This run uses the ASAP7 PDK with modified .lib files. The gates' delay, capacitance and power values were changed, so the results differ from those of the original ASAP7. The other PDK files (.lef, .gds, wire RC) are unchanged.

**src/rtl/seg7_pkg.sv**
```systemverilog
// seg7_pkg: shared definitions for the 7-segment scan driver.
//   seg_t               - 7-bit segment vector, bit 0 = a .. bit 6 = g
//   DEFAULT_REFRESH_DIV - clk cycles each digit stays enabled by default
//   SEG_BLANK           - all segments off (active-high)
//   HEX_SEG_TABLE       - hex digit to active-high gfedcba pattern, index = nibble
package seg7_pkg;

  typedef logic [6:0] seg_t;

  localparam int   DEFAULT_REFRESH_DIV = 50000;
  localparam seg_t SEG_BLANK           = 7'b000_0000;

  // Entry 0 is the rightmost element: 0 1 2 3 4 5 6 7 8 9 A b C d E F
  localparam seg_t [15:0] HEX_SEG_TABLE = {
    7'h71, 7'h79, 7'h5E, 7'h39, 7'h7C, 7'h77, 7'h6F, 7'h7F,
    7'h07, 7'h7D, 7'h6D, 7'h66, 7'h4F, 7'h5B, 7'h06, 7'h3F
  };

endpackage

```
**src/rtl/seg7_scan_driver_if.sv**
```systemverilog
// seg7_scan_driver_if: groups the value/load inputs and display outputs of the
// scan driver.
//   data_in, load, dp_in, blank_zeros - driven by the producer (master)
//   seg, dp, an, frame_done           - driven by the scan driver (slave)
interface seg7_scan_driver_if #(
  parameter int DATA_WIDTH = 16,
  parameter int DIGITS     = 4
) ();

  logic [DATA_WIDTH-1:0] data_in;
  logic                  load;
  logic [DIGITS-1:0]     dp_in;
  logic                  blank_zeros;
  logic [6:0]            seg;
  logic                  dp;
  logic [DIGITS-1:0]     an;
  logic                  frame_done;

  modport master (
    output data_in, load, dp_in, blank_zeros,
    input  seg, dp, an, frame_done
  );

  modport slave (
    input  data_in, load, dp_in, blank_zeros,
    output seg, dp, an, frame_done
  );

endinterface

```
**src/rtl/hex_to_seg7.sv**
```systemverilog
// hex_to_seg7: combinational hex nibble to 7-segment decode.
//   nibble_i - hex value 0..F
//   blank_i  - 1 forces all segments off
//   seg_o    - segments a..g (bit 0 = a), polarity set by ACTIVE_LOW
module hex_to_seg7
  import seg7_pkg::*;
#(
  parameter bit ACTIVE_LOW = 1'b1
) (
  input  logic [3:0] nibble_i,
  input  logic       blank_i,
  output seg_t       seg_o
);

  seg_t seg_high;

  always_comb begin
    seg_high = blank_i ? SEG_BLANK : HEX_SEG_TABLE[nibble_i];
    seg_o    = ACTIVE_LOW ? ~seg_high : seg_high;
  end

endmodule

```
**src/rtl/seg7_scan_driver.sv**
```systemverilog
// seg7_scan_driver: multiplexed common-anode 7-segment display driver.
//   clk   - system clock, rising edge
//   reset - synchronous active-high reset
//   bus   - slave side of seg7_scan_driver_if:
//           data_in/dp_in/load fill a holding register that reaches the
//           display only at frame boundaries; blank_zeros enables
//           leading-zero blanking; seg/dp/an/frame_done are registered.
module seg7_scan_driver
  import seg7_pkg::*;
#(
  parameter int DATA_WIDTH  = 16,
  parameter int DIGITS      = 4,
  parameter int REFRESH_DIV = DEFAULT_REFRESH_DIV,
  parameter bit ACTIVE_LOW  = 1'b1
) (
  input logic              clk,
  input logic              reset,
  seg7_scan_driver_if.slave bus
);

  localparam int PW = (REFRESH_DIV > 1) ? $clog2(REFRESH_DIV) : 1;
  localparam int IW = (DIGITS > 1) ? $clog2(DIGITS) : 1;
  localparam logic [PW-1:0]     PRESCALE_LAST = PW'(REFRESH_DIV - 1);
  localparam logic [IW-1:0]     INDEX_LAST    = IW'(DIGITS - 1);
  localparam logic [DIGITS-1:0] DIGIT0_HOT    = DIGITS'(1);
  localparam logic [DIGITS-1:0] AN_RESET      = ACTIVE_LOW ? ~DIGIT0_HOT : DIGIT0_HOT;
  localparam seg_t              SEG_RESET     = ACTIVE_LOW ? ~HEX_SEG_TABLE[0] : HEX_SEG_TABLE[0];
  localparam logic              DP_RESET      = ACTIVE_LOW;

  logic [PW-1:0]         prescale_q, prescale_d;
  logic [IW-1:0]         index_q, index_d;
  logic [DATA_WIDTH-1:0] hold_q, hold_d, disp_q, disp_d;
  logic [DIGITS-1:0]     hold_dp_q, hold_dp_d, disp_dp_q, disp_dp_d;
  logic                  pending_q, pending_d;
  logic [DIGITS-1:0]     an_q, an_d;
  seg_t                  seg_q, seg_d;
  logic                  dp_q, dp_d;
  logic                  frame_done_q, frame_done_d;

  logic tick;
  logic wrap;

  assign tick = (prescale_q == PRESCALE_LAST);
  assign wrap = tick && (index_q == INDEX_LAST);

  // Refresh prescaler and digit index.
  always_comb begin
    prescale_d = tick ? '0 : prescale_q + 1'b1;
    index_d    = index_q;
    if (tick) begin
      index_d = (index_q == INDEX_LAST) ? '0 : index_q + 1'b1;
    end
  end

  // Hold/display transfer. A load landing on the wrap edge goes straight to
  // the display register, so it is shown in the very next frame.
  always_comb begin
    hold_d    = hold_q;
    hold_dp_d = hold_dp_q;
    pending_d = pending_q;
    disp_d    = disp_q;
    disp_dp_d = disp_dp_q;
    if (wrap) begin
      if (bus.load) begin
        disp_d    = bus.data_in;
        disp_dp_d = bus.dp_in;
      end else if (pending_q) begin
        disp_d    = hold_q;
        disp_dp_d = hold_dp_q;
      end
      pending_d = 1'b0;
    end else if (bus.load) begin
      hold_d    = bus.data_in;
      hold_dp_d = bus.dp_in;
      pending_d = 1'b1;
    end
  end

  // zero_from[k] = every nibble at index >= k is zero.
  logic [DIGITS:1]   zero_from;
  logic [DIGITS-1:0] lead_blank;

  assign zero_from[DIGITS] = 1'b1;
  assign lead_blank[0]     = 1'b0;

  generate
    for (genvar gi = 1; gi < DIGITS; gi++) begin : g_lead
      assign zero_from[gi]  = zero_from[gi+1] && (disp_q[4*gi +: 4] == 4'h0);
      assign lead_blank[gi] = zero_from[gi];
    end
  endgenerate

  // Select the currently scanned digit.
  logic [DIGITS-1:0] an_hot;
  logic [3:0]        nibble_sel;
  logic              dp_sel;
  logic              blank_sel;

  always_comb begin
    an_hot     = '0;
    nibble_sel = 4'h0;
    dp_sel     = 1'b0;
    blank_sel  = 1'b0;
    for (int k = 0; k < DIGITS; k++) begin
      if (index_q == IW'(k)) begin
        an_hot[k]  = 1'b1;
        nibble_sel = disp_q[4*k +: 4];
        dp_sel     = disp_dp_q[k];
        blank_sel  = bus.blank_zeros && lead_blank[k];
      end
    end
  end

  hex_to_seg7 #(
    .ACTIVE_LOW (ACTIVE_LOW)
  ) u_decode (
    .nibble_i (nibble_sel),
    .blank_i  (blank_sel),
    .seg_o    (seg_d)
  );

  // an/seg/dp all derive from the same index_q and are registered together,
  // so enable and segment data never disagree.
  always_comb begin
    an_d         = ACTIVE_LOW ? ~an_hot : an_hot;
    dp_d         = ACTIVE_LOW ? ~dp_sel : dp_sel;
    frame_done_d = wrap;
  end

  always_ff @(posedge clk) begin
    if (reset) begin
      prescale_q   <= '0;
      index_q      <= '0;
      hold_q       <= '0;
      hold_dp_q    <= '0;
      pending_q    <= 1'b0;
      disp_q       <= '0;
      disp_dp_q    <= '0;
      an_q         <= AN_RESET;
      seg_q        <= SEG_RESET;
      dp_q         <= DP_RESET;
      frame_done_q <= 1'b0;
    end else begin
      prescale_q   <= prescale_d;
      index_q      <= index_d;
      hold_q       <= hold_d;
      hold_dp_q    <= hold_dp_d;
      pending_q    <= pending_d;
      disp_q       <= disp_d;
      disp_dp_q    <= disp_dp_d;
      an_q         <= an_d;
      seg_q        <= seg_d;
      dp_q         <= dp_d;
      frame_done_q <= frame_done_d;
    end
  end

  assign bus.an         = an_q;
  assign bus.seg        = seg_q;
  assign bus.dp         = dp_q;
  assign bus.frame_done = frame_done_q;

endmodule

```
**src/flat_wrapper.sv**
```systemverilog
// flat-port wrapper written by rule: the top's interface ports become plain ports
module seg7_scan_driver_flat import seg7_pkg::*;
#(
  parameter int DATA_WIDTH  = 16,
  parameter int DIGITS      = 4,
  parameter int REFRESH_DIV = DEFAULT_REFRESH_DIV,
  parameter bit ACTIVE_LOW  = 1'b1
)
  (clk, reset, bus_data_in, bus_load, bus_dp_in, bus_blank_zeros, bus_seg, bus_dp, bus_an, bus_frame_done);
  seg7_scan_driver_if #(.DATA_WIDTH(DATA_WIDTH), .DIGITS(DIGITS)) bus_i ();
  input logic clk;
  input logic reset;
  input wire logic [$bits(bus_i.data_in)-1:0] bus_data_in;
  input wire logic [$bits(bus_i.load)-1:0] bus_load;
  input wire logic [$bits(bus_i.dp_in)-1:0] bus_dp_in;
  input wire logic [$bits(bus_i.blank_zeros)-1:0] bus_blank_zeros;
  output wire logic [$bits(bus_i.seg)-1:0] bus_seg;
  output wire logic [$bits(bus_i.dp)-1:0] bus_dp;
  output wire logic [$bits(bus_i.an)-1:0] bus_an;
  output wire logic [$bits(bus_i.frame_done)-1:0] bus_frame_done;
  assign bus_i.data_in = bus_data_in;
  assign bus_i.load = bus_load;
  assign bus_i.dp_in = bus_dp_in;
  assign bus_i.blank_zeros = bus_blank_zeros;
  assign bus_seg = bus_i.seg;
  assign bus_dp = bus_i.dp;
  assign bus_an = bus_i.an;
  assign bus_frame_done = bus_i.frame_done;
  seg7_scan_driver #(.DATA_WIDTH(DATA_WIDTH), .DIGITS(DIGITS), .REFRESH_DIV(REFRESH_DIV), .ACTIVE_LOW(ACTIVE_LOW)) u_core (.clk(clk), .reset(reset), .bus(bus_i));
endmodule
```
**config.mk**
```make
export PLATFORM = asap7
export DESIGN_NAME = seg7_scan_driver_flat
export DESIGN_NICKNAME = d
export VERILOG_FILES = /design/src/rtl/seg7_pkg.sv /design/src/rtl/seg7_scan_driver_if.sv /design/src/rtl/hex_to_seg7.sv /design/src/rtl/seg7_scan_driver.sv /design/src/flat_wrapper.sv
export SDC_FILE = /design/constraint.sdc
export NUM_CORES = 1
export LEC_CHECK = 0
export BC_NLDM_LIB_FILES = /design/modified/asap7sc7p5t_AO_RVT_FF_nldm_211120.lib /design/modified/asap7sc7p5t_INVBUF_RVT_FF_nldm_220122.lib /design/modified/asap7sc7p5t_OA_RVT_FF_nldm_211120.lib /design/modified/asap7sc7p5t_SIMPLE_RVT_FF_nldm_211120.lib /design/modified/asap7sc7p5t_SEQ_RVT_FF_nldm_220123.lib
export BUFFER_PORTS_ARGS = -buffer_cell BUFx4_ASAP7_75t_R
export CORE_MARGIN = 2
export CORE_UTILIZATION = 61
export CORNER = BC
export CTS_CLUSTER_SIZE = 24
export DETAILED_ROUTE_END_ITERATION = 8
export PLACE_DENSITY_LB_ADDON = 0.25
export SLEW_MARGIN = 20
export SYNTH_ARGS = -nofsm -noshare
export SYNTH_HDL_FRONTEND = slang
export SYNTH_SLANG_ARGS = --single-unit
```
**constraint.sdc**
```tcl
# times in ps, capacitances in fF
create_clock -name clk -period 460 [get_ports clk]
set_input_delay 69 -clock clk [delete_from_list [all_inputs] [get_ports clk]]
set_output_delay 69 -clock clk [all_outputs]
set_load 0.5 [all_outputs]
```
**asap7_excerpts/config.mk**
```make
# From asap7/config.mk (excerpt)
# A value set with ?= is a default, which the design's own settings replace.
export DONT_USE_CELLS          = *x1p*_ASAP7* *xp*_ASAP7*
export DONT_USE_CELLS          += SDF* ICG*
export IO_PLACER_H             ?= M4
export IO_PLACER_V             ?= M5
export MIN_ROUTING_LAYER       ?= M2
export MIN_CLK_ROUTING_LAYER   ?= M4
export MAX_ROUTING_LAYER       ?= M7
```
**asap7_excerpts/tech.lef**
```lef
# From asap7/lef/asap7_tech_1x_201209.lef (excerpt)
LAYER M1
  TYPE ROUTING ;
  DIRECTION VERTICAL ;
  PITCH 0.036 ;
  WIDTH 0.018 ;
END M1
LAYER M2
  TYPE ROUTING ;
  DIRECTION HORIZONTAL ;
  WIDTH 0.018 ;
  PITCH 0.045 0.036 ;
END M2
LAYER M3
  TYPE ROUTING ;
  DIRECTION VERTICAL ;
  PITCH 0.036 ;
  WIDTH 0.018 ;
END M3
LAYER M4
  TYPE ROUTING ;
  DIRECTION HORIZONTAL ;
  PITCH 0.048 ;
  WIDTH 0.024 ;
END M4
LAYER M5
  TYPE ROUTING ;
  DIRECTION VERTICAL ;
  PITCH 0.048 ;
  WIDTH 0.024 ;
END M5
LAYER M6
  TYPE ROUTING ;
  DIRECTION HORIZONTAL ;
  PITCH 0.064 ;
  WIDTH 0.032 ;
END M6
LAYER M7
  TYPE ROUTING ;
  DIRECTION VERTICAL ;
  PITCH 0.064 ;
  WIDTH 0.032 ;
  TYPE ROUTING ;
  DIRECTION VERTICAL ;
END M7
# From asap7/lef/asap7sc7p5t_28_R_1x_220121a.lef (excerpt)
SITE asap7sc7p5t
  CLASS CORE ;
  SIZE 0.054 BY 0.270 ;
END asap7sc7p5t
```
**asap7_excerpts/setRC.tcl**
```tcl
# From asap7/setRC.tcl (excerpt)
# kohm/um and fF/um, for estimates until the routed wires are extracted.
set_layer_rc -layer M2 -resistance 4.62311E-02 -capacitance 1.84542E-01
set_layer_rc -layer M3 -resistance 3.63251E-02 -capacitance 1.53955E-01
set_layer_rc -layer M4 -resistance 2.03083E-02 -capacitance 1.89434E-01
set_layer_rc -layer M5 -resistance 1.93005E-02 -capacitance 1.71593E-01
set_layer_rc -layer M6 -resistance 1.18619E-02 -capacitance 1.76146E-01
set_layer_rc -layer M7 -resistance 1.25311E-02 -capacitance 1.47030E-01
set_wire_rc -signal -resistance 3.23151E-02 -capacitance 1.73323E-01
set_wire_rc -clock -resistance 5.13971E-02 -capacitance 1.44549E-01
```
**asap7_excerpts/modified/cells.lib**
```liberty
/* modified .lib: these are not the original PDK's values */
/* An excerpt, not the whole library; the values are the modified ones that the flow read. Cells:
   for some kinds of gate, the type with the most total area after synthesis (run 1). Some cells of
   the worst setup path after layout (run 1) are included. Some of that path's arcs have their delay
   table, with only the index points near the path's slews and loads. Where several tables fit an
   arc's edges, the slowest sets its delay; tables that set no delay on this path are left out.
   Further tables are examples, with their first few index points only. All files have the units and
   conditions of the first. Everything else is left out. */
/* /design/modified/asap7sc7p5t_AO_RVT_FF_nldm_211120.lib (modified) */
library (asap7sc7p5t_AO_RVT_FF_nldm_211120) {
  delay_model : table_lookup;
  capacitive_load_unit (1,ff);
  leakage_power_unit : "1pW";
  time_unit : "1ps";
  voltage_unit : "1V";
  input_threshold_pct_fall : 50;
  input_threshold_pct_rise : 50;
  nom_voltage : 0.77;
  output_threshold_pct_fall : 50;
  output_threshold_pct_rise : 50;
  slew_lower_threshold_pct_fall : 10;
  slew_lower_threshold_pct_rise : 10;
  slew_upper_threshold_pct_fall : 90;
  slew_upper_threshold_pct_rise : 90;
  lu_table_template (delay_template_7x7_x1) {
    variable_1 : input_net_transition;
    variable_2 : total_output_net_capacitance;
  }
  power_lut_template (power_template_7x7_x1) {
    variable_1 : input_transition_time;
    variable_2 : total_output_net_capacitance;
  }
  cell (AO21x1_ASAP7_75t_R) {
    area : 0.08748;
    leakage_power () {
      value : 169.771;
    }
    pin (Y) {
      direction : output;
      function : "(A1 * A2) + (B)";
      max_capacitance : 46.08;
      internal_power () {
        related_pin : "B";
        when : "(!A1 * !A2)";
        rise_power (power_template_7x7_x1) {
          index_1 ("5, 10");
          index_2 ("0.72, 1.44");
          values ( \
            "0.100896, 0.105643", \
            "0.0960514, 0.0999572" \
          );
        }
      }
    }
    pin (A1) {
      direction : input;
      capacitance : 0.663409;
    }
    pin (A2) {
      direction : input;
      capacitance : 0.678565;
    }
    pin (B) {
      direction : input;
      capacitance : 0.678875;
    }
  }
  cell (AO221x1_ASAP7_75t_R) {
    area : 0.1458;
    pin (Y) {
      direction : output;
      function : "(A1 * A2) + (B1 * B2) + (C)";
      max_capacitance : 46.08;
      timing () {
        related_pin : "C";
        timing_sense : positive_unate;
        timing_type : combinational;
        when : "(A1 * !A2 * !B1 * !B2)";
        cell_rise (delay_template_7x7_x1) {
          index_1 ("10, 20");
          index_2 ("0.72, 1.44");
          values ( \
            "14.3561, 16.4808", \
            "16.9996, 19.1202" \
          );
        }
      }
    }
    pin (A1) {
      direction : input;
      capacitance : 0.561106;
    }
    pin (A2) {
      direction : input;
      capacitance : 0.524527;
    }
    pin (B1) {
      direction : input;
      capacitance : 0.610365;
    }
    pin (B2) {
      direction : input;
      capacitance : 0.575217;
    }
    pin (C) {
      direction : input;
      capacitance : 0.571821;
    }
  }
}
/* /design/modified/asap7sc7p5t_INVBUF_RVT_FF_nldm_220122.lib (modified) */
library (asap7sc7p5t_INVBUF_RVT_FF_nldm_211120) {
  lu_table_template (delay_template_7x7_x1) {
    variable_1 : input_net_transition;
    variable_2 : total_output_net_capacitance;
  }
  cell (BUFx2_ASAP7_75t_R) {
    area : 0.0729;
    leakage_power () {
      value : 102.635;
    }
    pin (Y) {
      direction : output;
      function : "A";
      max_capacitance : 92.16;
      timing () {
        related_pin : "A";
        timing_sense : positive_unate;
        timing_type : combinational;
        cell_rise (delay_template_7x7_x1) {
          index_1 ("5, 10, 20");
          index_2 ("1.44, 2.88");
          values ( \
            "12.448, 14.6914", \
            "13.9437, 16.1814", \
            "16.5945, 18.8182" \
          );
        }
      }
    }
    pin (A) {
      direction : input;
      capacitance : 0.784777;
    }
  }
  cell (INVx1_ASAP7_75t_R) {
    area : 0.04374;
    leakage_power () {
      value : 54.4691;
    }
    pin (Y) {
      direction : output;
      function : "!A";
      max_capacitance : 46.08;
      timing () {
        related_pin : "A";
        timing_sense : negative_unate;
        timing_type : combinational;
        cell_fall (delay_template_7x7_x1) {
          index_1 ("20, 40, 80");
          index_2 ("11.52, 23.04");
          values ( \
            "40.6338, 72.0222", \
            "48.2701, 79.6167", \
            "62.5813, 94.5377" \
          );
        }
      }
    }
    pin (A) {
      direction : input;
      capacitance : 0.74525;
    }
  }
}
/* /design/modified/asap7sc7p5t_OA_RVT_FF_nldm_211120.lib (modified) */
library (asap7sc7p5t_OA_RVT_FF_nldm_211120) {
  lu_table_template (delay_template_7x7_x1) {
    variable_1 : input_net_transition;
    variable_2 : total_output_net_capacitance;
  }
  cell (OA211x2_ASAP7_75t_R) {
    area : 0.11664;
    leakage_power () {
      value : 131.844;
    }
    pin (Y) {
      direction : output;
      function : "(A1 * B * C) + (A2 * B * C)";
      max_capacitance : 92.16;
      timing () {
        related_pin : "C";
        timing_sense : positive_unate;
        timing_type : combinational;
        when : "(A1 * A2 * B)";
        cell_fall (delay_template_7x7_x1) {
          index_1 ("80, 160");
          index_2 ("5.76, 11.52, 23.04");
          values ( \
            "52.5205, 59.4597, 71.953", \
            "68.767, 76.1172, 88.8378" \
          );
        }
      }
    }
    pin (A1) {
      direction : input;
      capacitance : 0.638576;
    }
    pin (A2) {
      direction : input;
      capacitance : 0.673094;
    }
    pin (B) {
      direction : input;
      capacitance : 0.51568;
    }
    pin (C) {
      direction : input;
      capacitance : 0.527768;
    }
  }
}
/* /design/modified/asap7sc7p5t_SIMPLE_RVT_FF_nldm_211120.lib (modified) */
library (asap7sc7p5t_SIMPLE_RVT_FF_nldm_250407) {
  lu_table_template (delay_template_7x7) {
    variable_1 : input_net_transition;
    variable_2 : total_output_net_capacitance;
  }
  power_lut_template (power_template_7x7) {
    variable_1 : input_transition_time;
    variable_2 : total_output_net_capacitance;
  }
  cell (AND3x1_ASAP7_75t_R) {
    area : 0.08748;
    cell_leakage_power : 109.62;
    leakage_power () {
      value : 109.62;
    }
    pin (Y) {
      direction : output;
      function : "(A * B * C)";
      max_capacitance : 46.08;
    }
    pin (A) {
      direction : input;
      capacitance : 0.875451;
    }
    pin (B) {
      direction : input;
      capacitance : 0.820679;
    }
    pin (C) {
      direction : input;
      capacitance : 0.864859;
    }
  }
  cell (AND5x1_ASAP7_75t_R) {
    area : 0.11664;
    pin (Y) {
      direction : output;
      function : "(A * B * C * D * E)";
      max_capacitance : 368.64;
      timing () {
        related_pin : "D";
        timing_sense : positive_unate;
        timing_type : combinational;
        cell_rise (delay_template_7x7) {
          index_1 ("40, 80");
          index_2 ("5.76, 11.52");
          values ( \
            "36.7583, 49.2124", \
            "39.1484, 51.7331" \
          );
        }
      }
    }
    pin (A) {
      direction : input;
      capacitance : 0.758147;
    }
    pin (B) {
      direction : input;
      capacitance : 0.698192;
    }
    pin (C) {
      direction : input;
      capacitance : 0.696299;
    }
    pin (D) {
      direction : input;
      capacitance : 0.695867;
    }
    pin (E) {
      direction : input;
      capacitance : 0.750943;
    }
  }
  cell (NAND2x1_ASAP7_75t_R) {
    area : 0.08748;
    cell_leakage_power : 120.488;
    leakage_power () {
      value : 120.488;
    }
    pin (Y) {
      direction : output;
      function : "(!A) + (!B)";
      max_capacitance : 46.08;
      timing () {
        related_pin : "A";
        timing_sense : negative_unate;
        timing_type : combinational;
        cell_rise (delay_template_7x7) {
          index_1 ("5, 10");
          index_2 ("0.72, 1.44");
          values ( \
            "7.98759, 10.0499", \
            "9.6758, 11.7504" \
          );
        }
      }
    }
    pin (A) {
      direction : input;
      capacitance : 1.43504;
    }
    pin (B) {
      direction : input;
      capacitance : 1.43713;
    }
  }
  cell (NOR2x1_ASAP7_75t_R) {
    area : 0.08748;
    cell_leakage_power : 56.8824;
    leakage_power () {
      value : 56.8824;
    }
    pin (Y) {
      direction : output;
      function : "(!A * !B)";
      max_capacitance : 46.08;
      timing () {
        related_pin : "A";
        timing_sense : negative_unate;
        timing_type : combinational;
        cell_rise (delay_template_7x7) {
          index_1 ("10, 20, 40");
          index_2 ("5.76, 11.52");
          values ( \
            "16.7791, 28.4287", \
            "18.7183, 30.3953", \
            "22.2993, 34.1914" \
          );
        }
      }
      internal_power () {
        related_pin : "B";
        rise_power (power_template_7x7) {
          index_1 ("5, 10, 20");
          index_2 ("0.72, 1.44, 2.88");
          values ( \
            "0.606088, 0.620095, 0.63136", \
            "0.590515, 0.602131, 0.617439", \
            "0.587763, 0.593657, 0.603419" \
          );
        }
      }
    }
    pin (A) {
      direction : input;
      capacitance : 1.01318;
    }
    pin (B) {
      direction : input;
      capacitance : 1.0269;
    }
  }
  cell (OR3x1_ASAP7_75t_R) {
    area : 0.08748;
    cell_leakage_power : 123.043;
    leakage_power () {
      value : 123.043;
    }
    pin (Y) {
      direction : output;
      function : "(A) + (B) + (C)";
      max_capacitance : 46.08;
      timing () {
        related_pin : "A";
        timing_sense : positive_unate;
        timing_type : combinational;
        cell_rise (delay_template_7x7) {
          index_1 ("5, 10");
          index_2 ("0.72, 1.44, 2.88");
          values ( \
            "11.1838, 13.514, 17.8817", \
            "12.7593, 15.0924, 19.4685" \
          );
        }
      }
    }
    pin (A) {
      direction : input;
      capacitance : 0.62101;
    }
    pin (B) {
      direction : input;
      capacitance : 0.582528;
    }
    pin (C) {
      direction : input;
      capacitance : 0.613955;
    }
  }
  cell (XNOR2x2_ASAP7_75t_R) {
    area : 0.16038;
    cell_leakage_power : 205.305;
    leakage_power () {
      value : 205.305;
    }
    pin (Y) {
      direction : output;
      function : "(A * B) + (!A * !B)";
      max_capacitance : 92.16;
      timing () {
        related_pin : "A";
        timing_sense : non_unate;
        timing_type : combinational;
        cell_rise (delay_template_7x7) {
          index_1 ("5, 10");
          index_2 ("1.44, 2.88, 5.76");
          values ( \
            "14.1, 15.6418, 18.41", \
            "14.8857, 16.4312, 19.1965" \
          );
        }
      }
    }
    pin (A) {
      direction : input;
      capacitance : 1.29869;
    }
    pin (B) {
      direction : input;
      capacitance : 1.21721;
    }
  }
}
/* /design/modified/asap7sc7p5t_SEQ_RVT_FF_nldm_220123.lib (modified) */
library (asap7sc7p5t_SEQ_RVT_FF_nldm_220123) {
  lu_table_template (delay_template_7x7) {
    variable_1 : input_net_transition;
    variable_2 : total_output_net_capacitance;
  }
  power_lut_template (passive_power_template_7x1) {
    variable_1 : input_transition_time;
  }
  cell (DFFHQNx1_ASAP7_75t_R) {
    area : 0.2916;
    leakage_power () {
      value : 254.68;
    }
    pin (QN) {
      direction : output;
      function : "IQN";
      max_capacitance : 46.08;
      timing () {
        related_pin : "CLK";
        timing_sense : non_unate;
        timing_type : rising_edge;
        cell_rise (delay_template_7x7) {
          index_1 ("20, 40");
          index_2 ("11.52, 23.04");
          values ( \
            "58.8316, 83.763", \
            "61.8727, 86.8077" \
          );
        }
      }
    }
    pin (CLK) {
      direction : input;
      capacitance : 0.54289;
      internal_power () {
        when : "(!D * !QN)";
        fall_power (passive_power_template_7x1) {
          index_1 ("5, 10, 20");
          values ( \
            "0.649645, 0.644401, 0.639734" \
          );
        }
      }
    }
    pin (D) {
      direction : input;
      capacitance : 0.646204;
    }
    ff (IQN,IQNN) {
      clocked_on : "CLK";
      next_state : "!D";
    }
  }
}
```
(results with the modified .lib)
# Yosys cells after proc, flatten, opt, wreduce, memory -nomap -nowiden

Memories as Yosys holds them, arrays and structs flattened.
Index checks and enable logic that the tools add are counted.

Magnitude comparators: 1
Equal/unequal tests: 4
Add/subtract/negate cells: 2
Bitwise logic cells: 4
Reductions and logical operators: 15
Mux-type cells: 22

Operators by type and width:

| kind                                                                  | count |
|---|---|
| 16-bit two-way mux                                                    | 2 |
| 4-bit two-way mux                                                     | 6 |
| 16-bit by 1-bit adder with 16-bit output, second input constant       | 1 |
| 16-bit equality test, second input constant                           | 1 |
| 7-bit two-way mux                                                     | 2 |
| 4-bit zero test                                                       | 3 |
| 1-bit two-way mux                                                     | 11 |
| 7-bit NOT                                                             | 1 |
| 1-bit logical AND                                                     | 6 |
| 4-bit by 5-bit < comparator with 1-bit output, second input constant  | 1 |
| 2-bit equality test, second input constant                            | 2 |
| 4-bit NOT                                                             | 1 |
| 2-bit AND reduction                                                   | 2 |
| 2-bit OR reduction                                                    | 2 |
| 2-bit by 1-bit adder with 2-bit output, second input constant         | 1 |
| 2-bit by 1-bit equality test with 1-bit output, second input constant | 1 |
| 2-bit zero test                                                       | 1 |
| 2-bit two-way mux                                                     | 1 |
| 1-bit NOT                                                             | 2 |
| 2-bit nonzero test                                                    | 1 |

Word-level logic and storage cells: 60
Memory bits (read-only): 112
Output and inout bits: 13
Memories: 1
Flip-flop bits (word level): 72
Bits of input ports: 24

Memories:

| name            | words | width | read ports | clocked after memory_dff | write ports | line              | RTL |
|---|---|---|---|---|---|---|---|
| (no name shown) | 16    | 7     | 1          | 0                        | 0           | hex_to_seg7.sv:18 | `seg_high = blank_i ? SEG_BLANK : HEX_SEG_TABLE[nibble_i];` |

# Depth between registers and ports, before layout

Gate-level depths: netlist (run 1).

Word-level depth: 9
Depth in mapped cells: 7
Depth with buffers taken out: 5

# Cells and area by module

A second synthesis (run 1) with hierarchy kept.

Cells, all modules: 441
Area total of the unflattened synthesis: 58.772 sq um

Modules (own cells, without submodules):

| module           | times used | cells each | area each (sq um) | seq. area each (sq um) |
|---|---|---|---|---|
| seg7_scan_driver | 1          | 405        | 55.098            | 20.995 |
| hex_to_seg7      | 1          | 36         | 3.674             | 0.000 |

# Worst setup path after synthesis (run 1)

Ideal clock, no wire load.

Path type: register to register
Start: register u_core.prescale_q[0]
End: register u_core.prescale_q[15]
Required time: 447.9 ps
Path buffers: 1
Library setup time: 12.1 ps
Slack: 245.2 ps
Data arrival time: 202.6 ps
Stages on the path, launching flop included: 7
Path through: DFFHQNx1 > OR5x1 > BUFx3 > OR4x2 > OR4x1 > XOR2x2 > AND2x4

Word-level cells in the longest chain between the ends: 2

RTL lines:

| element                                                                                          | line                    | RTL |
|---|---|---|
| start, declared                                                                                  | seg7_scan_driver.sv:30  | `logic [PW-1:0] prescale_q, prescale_d;` |
| start signal, assigned                                                                           | seg7_scan_driver.sv:144 | `prescale_q <= prescale_d;` |
| parallel branches: the longest is 2 deep, another holds 16-bit by 1-bit adder with 16-bit output | --                      |  |

Several ways; the timed one is not identified.
A chain may end at the register's enable or synchronous reset.

# Final worst setup path (run 1)

Start: register u_core.index_q[0]
End: register u_core.seg_q[0] (netlist: u_core.bus.seg[0])

Word-level cells in the longest chain between the ends: 9

RTL lines:

| element                                 | line                    | RTL |
|---|---|---|
| start, declared                         | seg7_scan_driver.sv:31  | `logic [IW-1:0] index_q, index_d;` |
| start signal, assigned                  | seg7_scan_driver.sv:145 | `index_q <= index_d;` |
| 2-bit zero test                         | seg7_scan_driver.sv:105 | `if (index_q == IW'(k)) begin` |
| 4-bit two-way mux (4 in series)         | seg7_scan_driver.sv:105 |  |
| memory 16 x 7 bit                       | --                      |  |
| 7-bit two-way mux (not written as such) | hex_to_seg7.sv:18       |  |
| 7-bit two-way mux *                     | hex_to_seg7.sv:18       |  |
| 7-bit NOT *                             | hex_to_seg7.sv:19       | `seg_o = ACTIVE_LOW ? ~seg_high : seg_high;` |
| end signal, assigned                    | seg7_scan_driver.sv:152 | `seg_q <= seg_d;` |
| end, declared                           | seg7_scan_driver.sv:36  | `seg_t seg_q, seg_d;` |

Every way passes the cells marked *; elsewhere a longest branch is shown, timed or not. The select of a mux whose other input is x is not followed.

# Use of the excerpt's cells after synthesis (run 1)

Instances and area:

| cell                          | count | area (sq um) |
|---|---|---|
| DFFHQNx1                      | 72    | 20.995 |
| NOR2x1                        | 47    | 4.112 |
| AO21x1                        | 45    | 3.937 |
| OA211x2                       | 28    | 3.266 |
| NAND2x1                       | 36    | 3.149 |
| AND3x1                        | 35    | 3.062 |
| BUFx2                         | 27    | 1.968 |
| INVx1                         | 21    | 0.919 |
| OR3x1                         | 9     | 0.787 |
| AND5x1                        | 6     | 0.700 |
| XNOR2x2                       | 4     | 0.642 |
| AO221x1                       | 4     | 0.583 |
| types not in the excerpt (23) | 76    | 9.477 |
| total                         | 410   | 53.596 |

# Slew, load and delay along the final worst setup path (run 1)

Loads are pin plus wire capacitance. Wire resistance can move a delay away from a plain table lookup.

Path type: register to register
Clock arrival at the launching flip-flop: 47.7 ps

Arcs:

| cell     | arc     | edge in and out | input wire delay (ps) | input transition (ps) | fanout | load (fF) | cell delay (ps) | arrival at the output (ps) |
|---|---|---|---|---|---|---|---|---|
| DFFHQNx1 | CLK->QN | rise->rise      | 0.0                   | 24.8                  | 13     | 13.72     | 63.3            | 111.0 |
| INVx1    | A->Y    | rise->fall      | 2.3                   | 75.3                  | 12     | 13.06     | 63.9            | 177.3 |
| OA211x2  | C->Y    | fall->fall      | 2.9                   | 93.9                  | 7      | 6.26      | 55.8            | 236.0 |
| NOR2x1   | A->Y    | fall->rise      | 0.4                   | 22.6                  | 8      | 7.89      | 23.2            | 259.6 |
| AND5x1   | D->Y    | rise->rise      | 0.6                   | 40.8                  | 1      | 0.81      | 26.1            | 286.3 |
| AO221x1  | C->Y    | rise->rise      | 0.1                   | 10.9                  | 1      | 0.69      | 14.5            | 300.8 |

Data arrival time: 300.9 ps
Required time: 499.8 ps
Slack: 198.9 ps

(results with the modified .lib)
==> flow_summary.ini, run 1 <==
[cells_and_area]
diodes = 0
final_nets = 453
syn2layout_area_growth_pct = 9.168
stdcell_count = 501
fillers = 446
multi_input_area_sq_um = 29.48
layout.area.seq_sq_um = 21.00
drive_gt1_frac = 0.3118

[setup_path]
ff2ff_setup_slack_ps = 199
crit_start = u_core.index_q[0]
cp-end-kind = flip-flop
r2r_end = u_core.bus.seg[0]
r2r_start = u_core.index_q[0]
cp_top_family = compound AO/OA/AOI/OAI gates
worstPathRequired_ps = 500
start_kind = flip-flop
endpoint = u_core.bus.seg[0]
cp.depth = 5
critical_path_arrival_ps = 301
ff2ff_path_depth = 5
path_max_fanout = 13
crit_path_top_delay_cell = INVx1
critPathMaxStageDelay_ps = 64
cp_cell_sequence = INVx1, OA211x2, NOR2x1, AND5x1, AO221x1
crit_type = flip-flop to flip-flop
crit_buf_inv = 1

[route]
wirelength_um = 906
routed-via-count = 3639
dr.pass1.iters = 3
ant_nets = 0
drt_iter0_markers = 129
vias_per_cell = 7.263
drc_errors = 0
wl_per_cell_um = 1.808

[clock_network]
clock_path_buffers = 2
cts_setup_buffers = 0
cts_hold_buf = 0
root_buffer = BUFx2
cts_buffers = 9
cts_resized = 0
cts.sinks = 72
clk_pin_slew_worst_paths_ps = 25
clk_latency_ps = 49
htreeDepth = 3
cts_tree = done

[sta]
finalClockSkew_ps = 5.171
worst_slack_ps = 198.9
max_freq_mhz = 3830
slew_violations = 0
grt_setup_unrepaired = no
hold_viol_final = 0
slew-limit-headroom = 0.4628
setup_tns_ps = 0
hold_ws_ps = 37.45
period_minus_slack_ps = 261.1
setup_viol = 0
worst_pin_slew_ps = 171.9
timing.final.crit_share = 0.5676

[placement]
post-place-cells = 486
hpwlAfterDp_um = 638.9
dp_slack_ps = 179.3
place_congestion = 0.5693
port_buffers = 36

[min_path]
hp-start = u_core.pending_q
hold_path_class = flip-flop to flip-flop

[pwr]
power.density_nw_per_um2 = 6947
p_leak_uw = 0.06068
ir_drop_mv = 1.867

[synthesis]
syn_avg_cell_area_sq_um = 0.1307
synthArstFlopShare = 0
synth_area_leaders = DFFHQNx1, NOR2x1, AO21x1, OA211x2, NAND2x1
yosysWarnings = 1
yosys.area_share.simple = 0.2971
synth_top_area_cell = DFFHQNx1
ys.flop_type = DFFHQNx1
synth_comb_area_leader = simple AND/OR/NAND/NOR gates
ys_ff_latch = 72
yosysMostFrequentCell = DFFHQNx1
synthAdderAreaFrac = 0
ys_seq_area_frac = 0.3917
synth_xor_area_frac = 0.01795
syn-num-nets = 434
synth_compound_area_frac = 0.2350
ys_top_cells_by_count = DFFHQNx1, NOR2x1, AO21x1
yosys.area.top_type_share = 0.3917
syn-cell-area_sq_um = 53.60
ys_types = 35
synthCells = 410

[global_routing]
grt_pass1_wl_mm = 1.540
grt_overflow = 0
grtUsagem4 = 0.02536
grtUsageTotal = 0.06370
use_m2 = 0.1444
grt_use_m3 = 0.1176
grt_pass1_vias = 3349
busiest_layer = M2
grt_max_degree = 42

[floorplanning]
die-area_sq_um = 178.8
die_h_um = 13.37
start_util = 0.6286
die_w_um = 13.37
ios = 37
coreArea_sq_um = 85.26
rows = 34

[run]
maxCapViolCount = 0

[status]
status = finished clean
[worst register-to-register path, delay by kind of cell (launching register included)]
kind / cells / stage delay [ps]
AOI/OAI and AO/OA: 2 / 73
DFF: 1 / 63
and+or+nand+nor: 2 / 50
buffers and inverters: 1 / 66
[how the worst min path moves through the flow]
stage / end / slack, ps / depth (start not counted)
2_1_floorplan: u_core.pending_q / 36 / 1
3_3_place_gp: u_core.pending_q / 37 / 1
3_5_place_dp: u_core.pending_q / 37 / 1
4_1_cts: u_core.pending_q / 38 / 1
5_1_grt: u_core.hold_q[5] / 40 / 2
6_report: u_core.pending_q / 37 / 1
[where the power goes]
group	switching, uW	total [uW]	leakage, uW	internal, uW
clock	86.7	147	0.00103	60.1
sequential	6.41	220	0.0195	214
combinational	20.6	39.8	0.0401	19.1
total	114	406	0.0607	293
[metrics by stage]
stage                 util  power [uW]  instance area [sq um]
finish              0.6862       406.5                  58.51
global route        0.6862       417.8                  58.51
CTS                 0.6862       407.8                  58.51
detailed placement  0.6715       268.1                  57.26
global placement    0.6715       267.5                  57.26
floorplan                -       257.8                  53.60
[state kept, by name, indices dropped and copies added, names as in the netlist, 2 cells and up]
| signal | cells |
|---|---|
| u_core.disp_q | 16 |
| u_core.hold_q | 16 |
| u_core.prescale_q | 16 |
| u_core.bus.seg | 7 |
| u_core.bus.an | 4 |
| u_core.disp_dp_q | 4 |
| u_core.hold_dp_q | 4 |
| u_core.index_q | 2 |
[layout make-up]
| cell class | count | share of cell area |
|---|---|---|
| clock buffer | 13 | 0.01919 |
| timing repair buffer | 37 | 0.06529 |
| clock inverter | 2 | 0.002243 |
| tap | 68 | 0.03389 |
| sequential | 72 | 0.3588 |
| multi-input combinational | 287 | 0.5039 |
| inverter | 22 | 0.01670 |
[layer usage]
layer	routed length (um)	share of wire
M7	0	0
M6	0	0
M5	36	0.040
M4	84	0.093
M3	421	0.46
M2	363	0.40
[layout by cell type (no fill, tap or decap), types with 3 or more instances in the layout]
cell type	instances
BUFx2	9
XNOR2x2	4
OR2x2	3
AND4x1	4
AND5x1	6
OR4x1	3
INVx1	22
AO211x2	6
AND3x1	35
AND2x2	23
OA211x2	28
OR3x1	9
OAI21x1	4
NAND2x1	36
OA21x2	6
AOI211x1	7
BUFx4	36
NOR2x1	47
AO221x1	4
AO21x1	45
DFFHQNx1	72
[cell families (layout without fill, tap and decap cells)]
family	Yosys count	in the layout
XOR/XNOR	6	6
AO/OA/AOI/OAI	106	106
flip-flops	72	72
buffers and inverters	51	74
AND/OR/NAND/NOR	175	175
Power figures use the tool's default switching activity.
==> run 2: changes to the inputs <==
--- a/config.mk
+++ b/config.mk
@@ -8,7 +8,7 @@
 export BC_NLDM_LIB_FILES = /design/modified/asap7sc7p5t_AO_RVT_FF_nldm_211120.lib /design/modified/asap7sc7p5t_INVBUF_RVT_FF_nldm_220122.lib /design/modified/asap7sc7p5t_OA_RVT_FF_nldm_211120.lib /design/modified/asap7sc7p5t_SIMPLE_RVT_FF_nldm_211120.lib /design/modified/asap7sc7p5t_SEQ_RVT_FF_nldm_220123.lib
 export BUFFER_PORTS_ARGS = -buffer_cell BUFx4_ASAP7_75t_R
 export CORE_MARGIN = 2
-export CORE_UTILIZATION = 61
+export CORE_UTILIZATION = 60
 export CORNER = BC
 export CTS_CLUSTER_SIZE = 24
 export DETAILED_ROUTE_END_ITERATION = 8
==> constraint.sdc (replaced) <==
# times in ps, capacitances in fF
create_clock -name clk -period 270 [get_ports clk]
set_input_delay 40.5 -clock clk [delete_from_list [all_inputs] [get_ports clk]]
set_output_delay 40.5 -clock clk [all_outputs]
set_load 0.5 [all_outputs]
(results with the modified .lib)
==> flow_summary.ini, run 2 (synthesized netlist as in run 1, its figures left out) <==
[setup_path]
crit_path_top_delay_cell = OR5x1
worstPathRequired_ps = 313
crit_type = flip-flop to flip-flop
cp-end-kind = flip-flop
start_kind = flip-flop
critPathMaxStageDelay_ps = 55
cp_cell_sequence = OR5x1, OR4x2, OR4x1, XOR2x2, AND2x4
critical_path_arrival_ps = 269
crit_buf_inv = 0
path_max_fanout = 7
cp_top_family = simple AND/OR/NAND/NOR gates

[sta]
setup_tns_ps = 0
hold_viol_final = 0
timing.final.crit_share = 0.8392
period_minus_slack_ps = 226.6
worst_pin_slew_ps = 110.9
slew_violations = 0
hold_ws_ps = 13.54
finalClockSkew_ps = 4.101
max_freq_mhz = 4414
grt_setup_unrepaired = no
slew-limit-headroom = 0.6534
setup_viol = 0

[route]
drt_iter0_markers = 132
drc_errors = 0
dr.pass1.iters = 4
routed-via-count = 3567
ant_nets = 0
wl_per_cell_um = 1.770
vias_per_cell = 7.022
wirelength_um = 899

[pwr]
ir_drop_mv = 3.364
power.density_nw_per_um2 = 11910
p_leak_uw = 0.06141

[cells_and_area]
diodes = 0
multi_input_area_sq_um = 29.48
layout.area.seq_sq_um = 21.00
mostFrequentLayoutCells = DFFHQNx1, NOR2x1, AO21x1, NAND2x1, BUFx4
fillers = 477
drive_gt1_frac = 0.3250
final_common_cell = DFFHQNx1
postLayoutCellArea_sq_um = 59.08
final_nets = 459
syn2layout_area_growth_pct = 10.23
top_regs = u_core.disp_q: 16 flops, u_core.hold_q: 16 flops, u_core.prescale_q: 16 flops

[global_routing]
grt_pass1_vias = 3383
grt_overflow = 0
grt_max_degree = 41
grt_pass1_wl_mm = 1.522
grtUsageTotal = 0.06251

[clock_network]
cts_tree = done
clk_pin_slew_worst_paths_ps = 27
cts_setup_buffers = 0
cts_hold_buf = 0
htreeDepth = 3
cts_resized = 0
cts_buffers = 9
clock_path_buffers = 2
cts.sinks = 72
root_buffer = BUFx2
clk_latency_ps = 50

[floorplanning]
die_w_um = 13.45
die-area_sq_um = 180.9
ios = 37
coreArea_sq_um = 86.26
die_h_um = 13.45
start_util = 0.6214
rows = 34

[status]
status = finished clean

[placement]
post_dp_cell_area_sq_um = 57.72
hpwlAfterDp_um = 642
place_congestion = 0.5760
port_buffers = 36

[run]
maxCapViolCount = 0

[min_path]
hold_path_class = input pin to flip-flop
==> run 2: metal layers <==
layer / part of all wire / track usage / wire length, um / vias to the layer above
M1: - / - / - / 1484
M2: 0.40 / 0.1353 / 360 / 1893
M3: 0.48 / 0.1201 / 429 / 160
M4: 0.088 / 0.02985 / 79 / 30
M5: 0.033 / 0.02023 / 30 / 0
M6: 0 / 0 / 0 / 0
M7: 0 / 0 / 0 / -
==> run 2: layout make-up <==
| class | instances | area share |
|---|---|---|
| sequential | 72 | 0.3554 |
| timing repair buffer | 43 | 0.07256 |
| clock buffer | 13 | 0.01900 |
| multi-input combinational | 287 | 0.4990 |
| inverter | 22 | 0.01654 |
| tap | 68 | 0.03356 |
| clock inverter | 3 | 0.003949 |
==> run 2: where the power goes <==
part           switching (uW)  internal (uW)  total [uW]
Combinational            35.6           33.1        68.7
Sequential               10.7            364         375
Clock                     157            103         260
Total                     204            500         703
==> run 2: final timing paths <==
check / end / depth (start not counted) / slack [ps] / from
worst max register to register: u_core.prescale_q[15] / 5 / 43 / u_core.prescale_q[0]
worst min-delay path: u_core.hold_q[12] / 2 / 14 / bus_data_in[12]
worst min register to register: u_core.pending_q / 1 / 38 / u_core.pending_q
worst max-delay path: u_core.prescale_q[15] / 5 / 43 / u_core.prescale_q[0]
==> run 2: metrics by stage <==
step	util	power (uW)	instances	worst slack [ps]
detailed placement	0.6692	457.4	492	44.22
CTS	0.6849	706.6	508	43.75
global placement	0.6692	456.4	492	48.23
finish	0.6849	703.5	508	43.43
floorplan	-	439.2	410	55.21
global route	0.6849	722.9	508	38.14
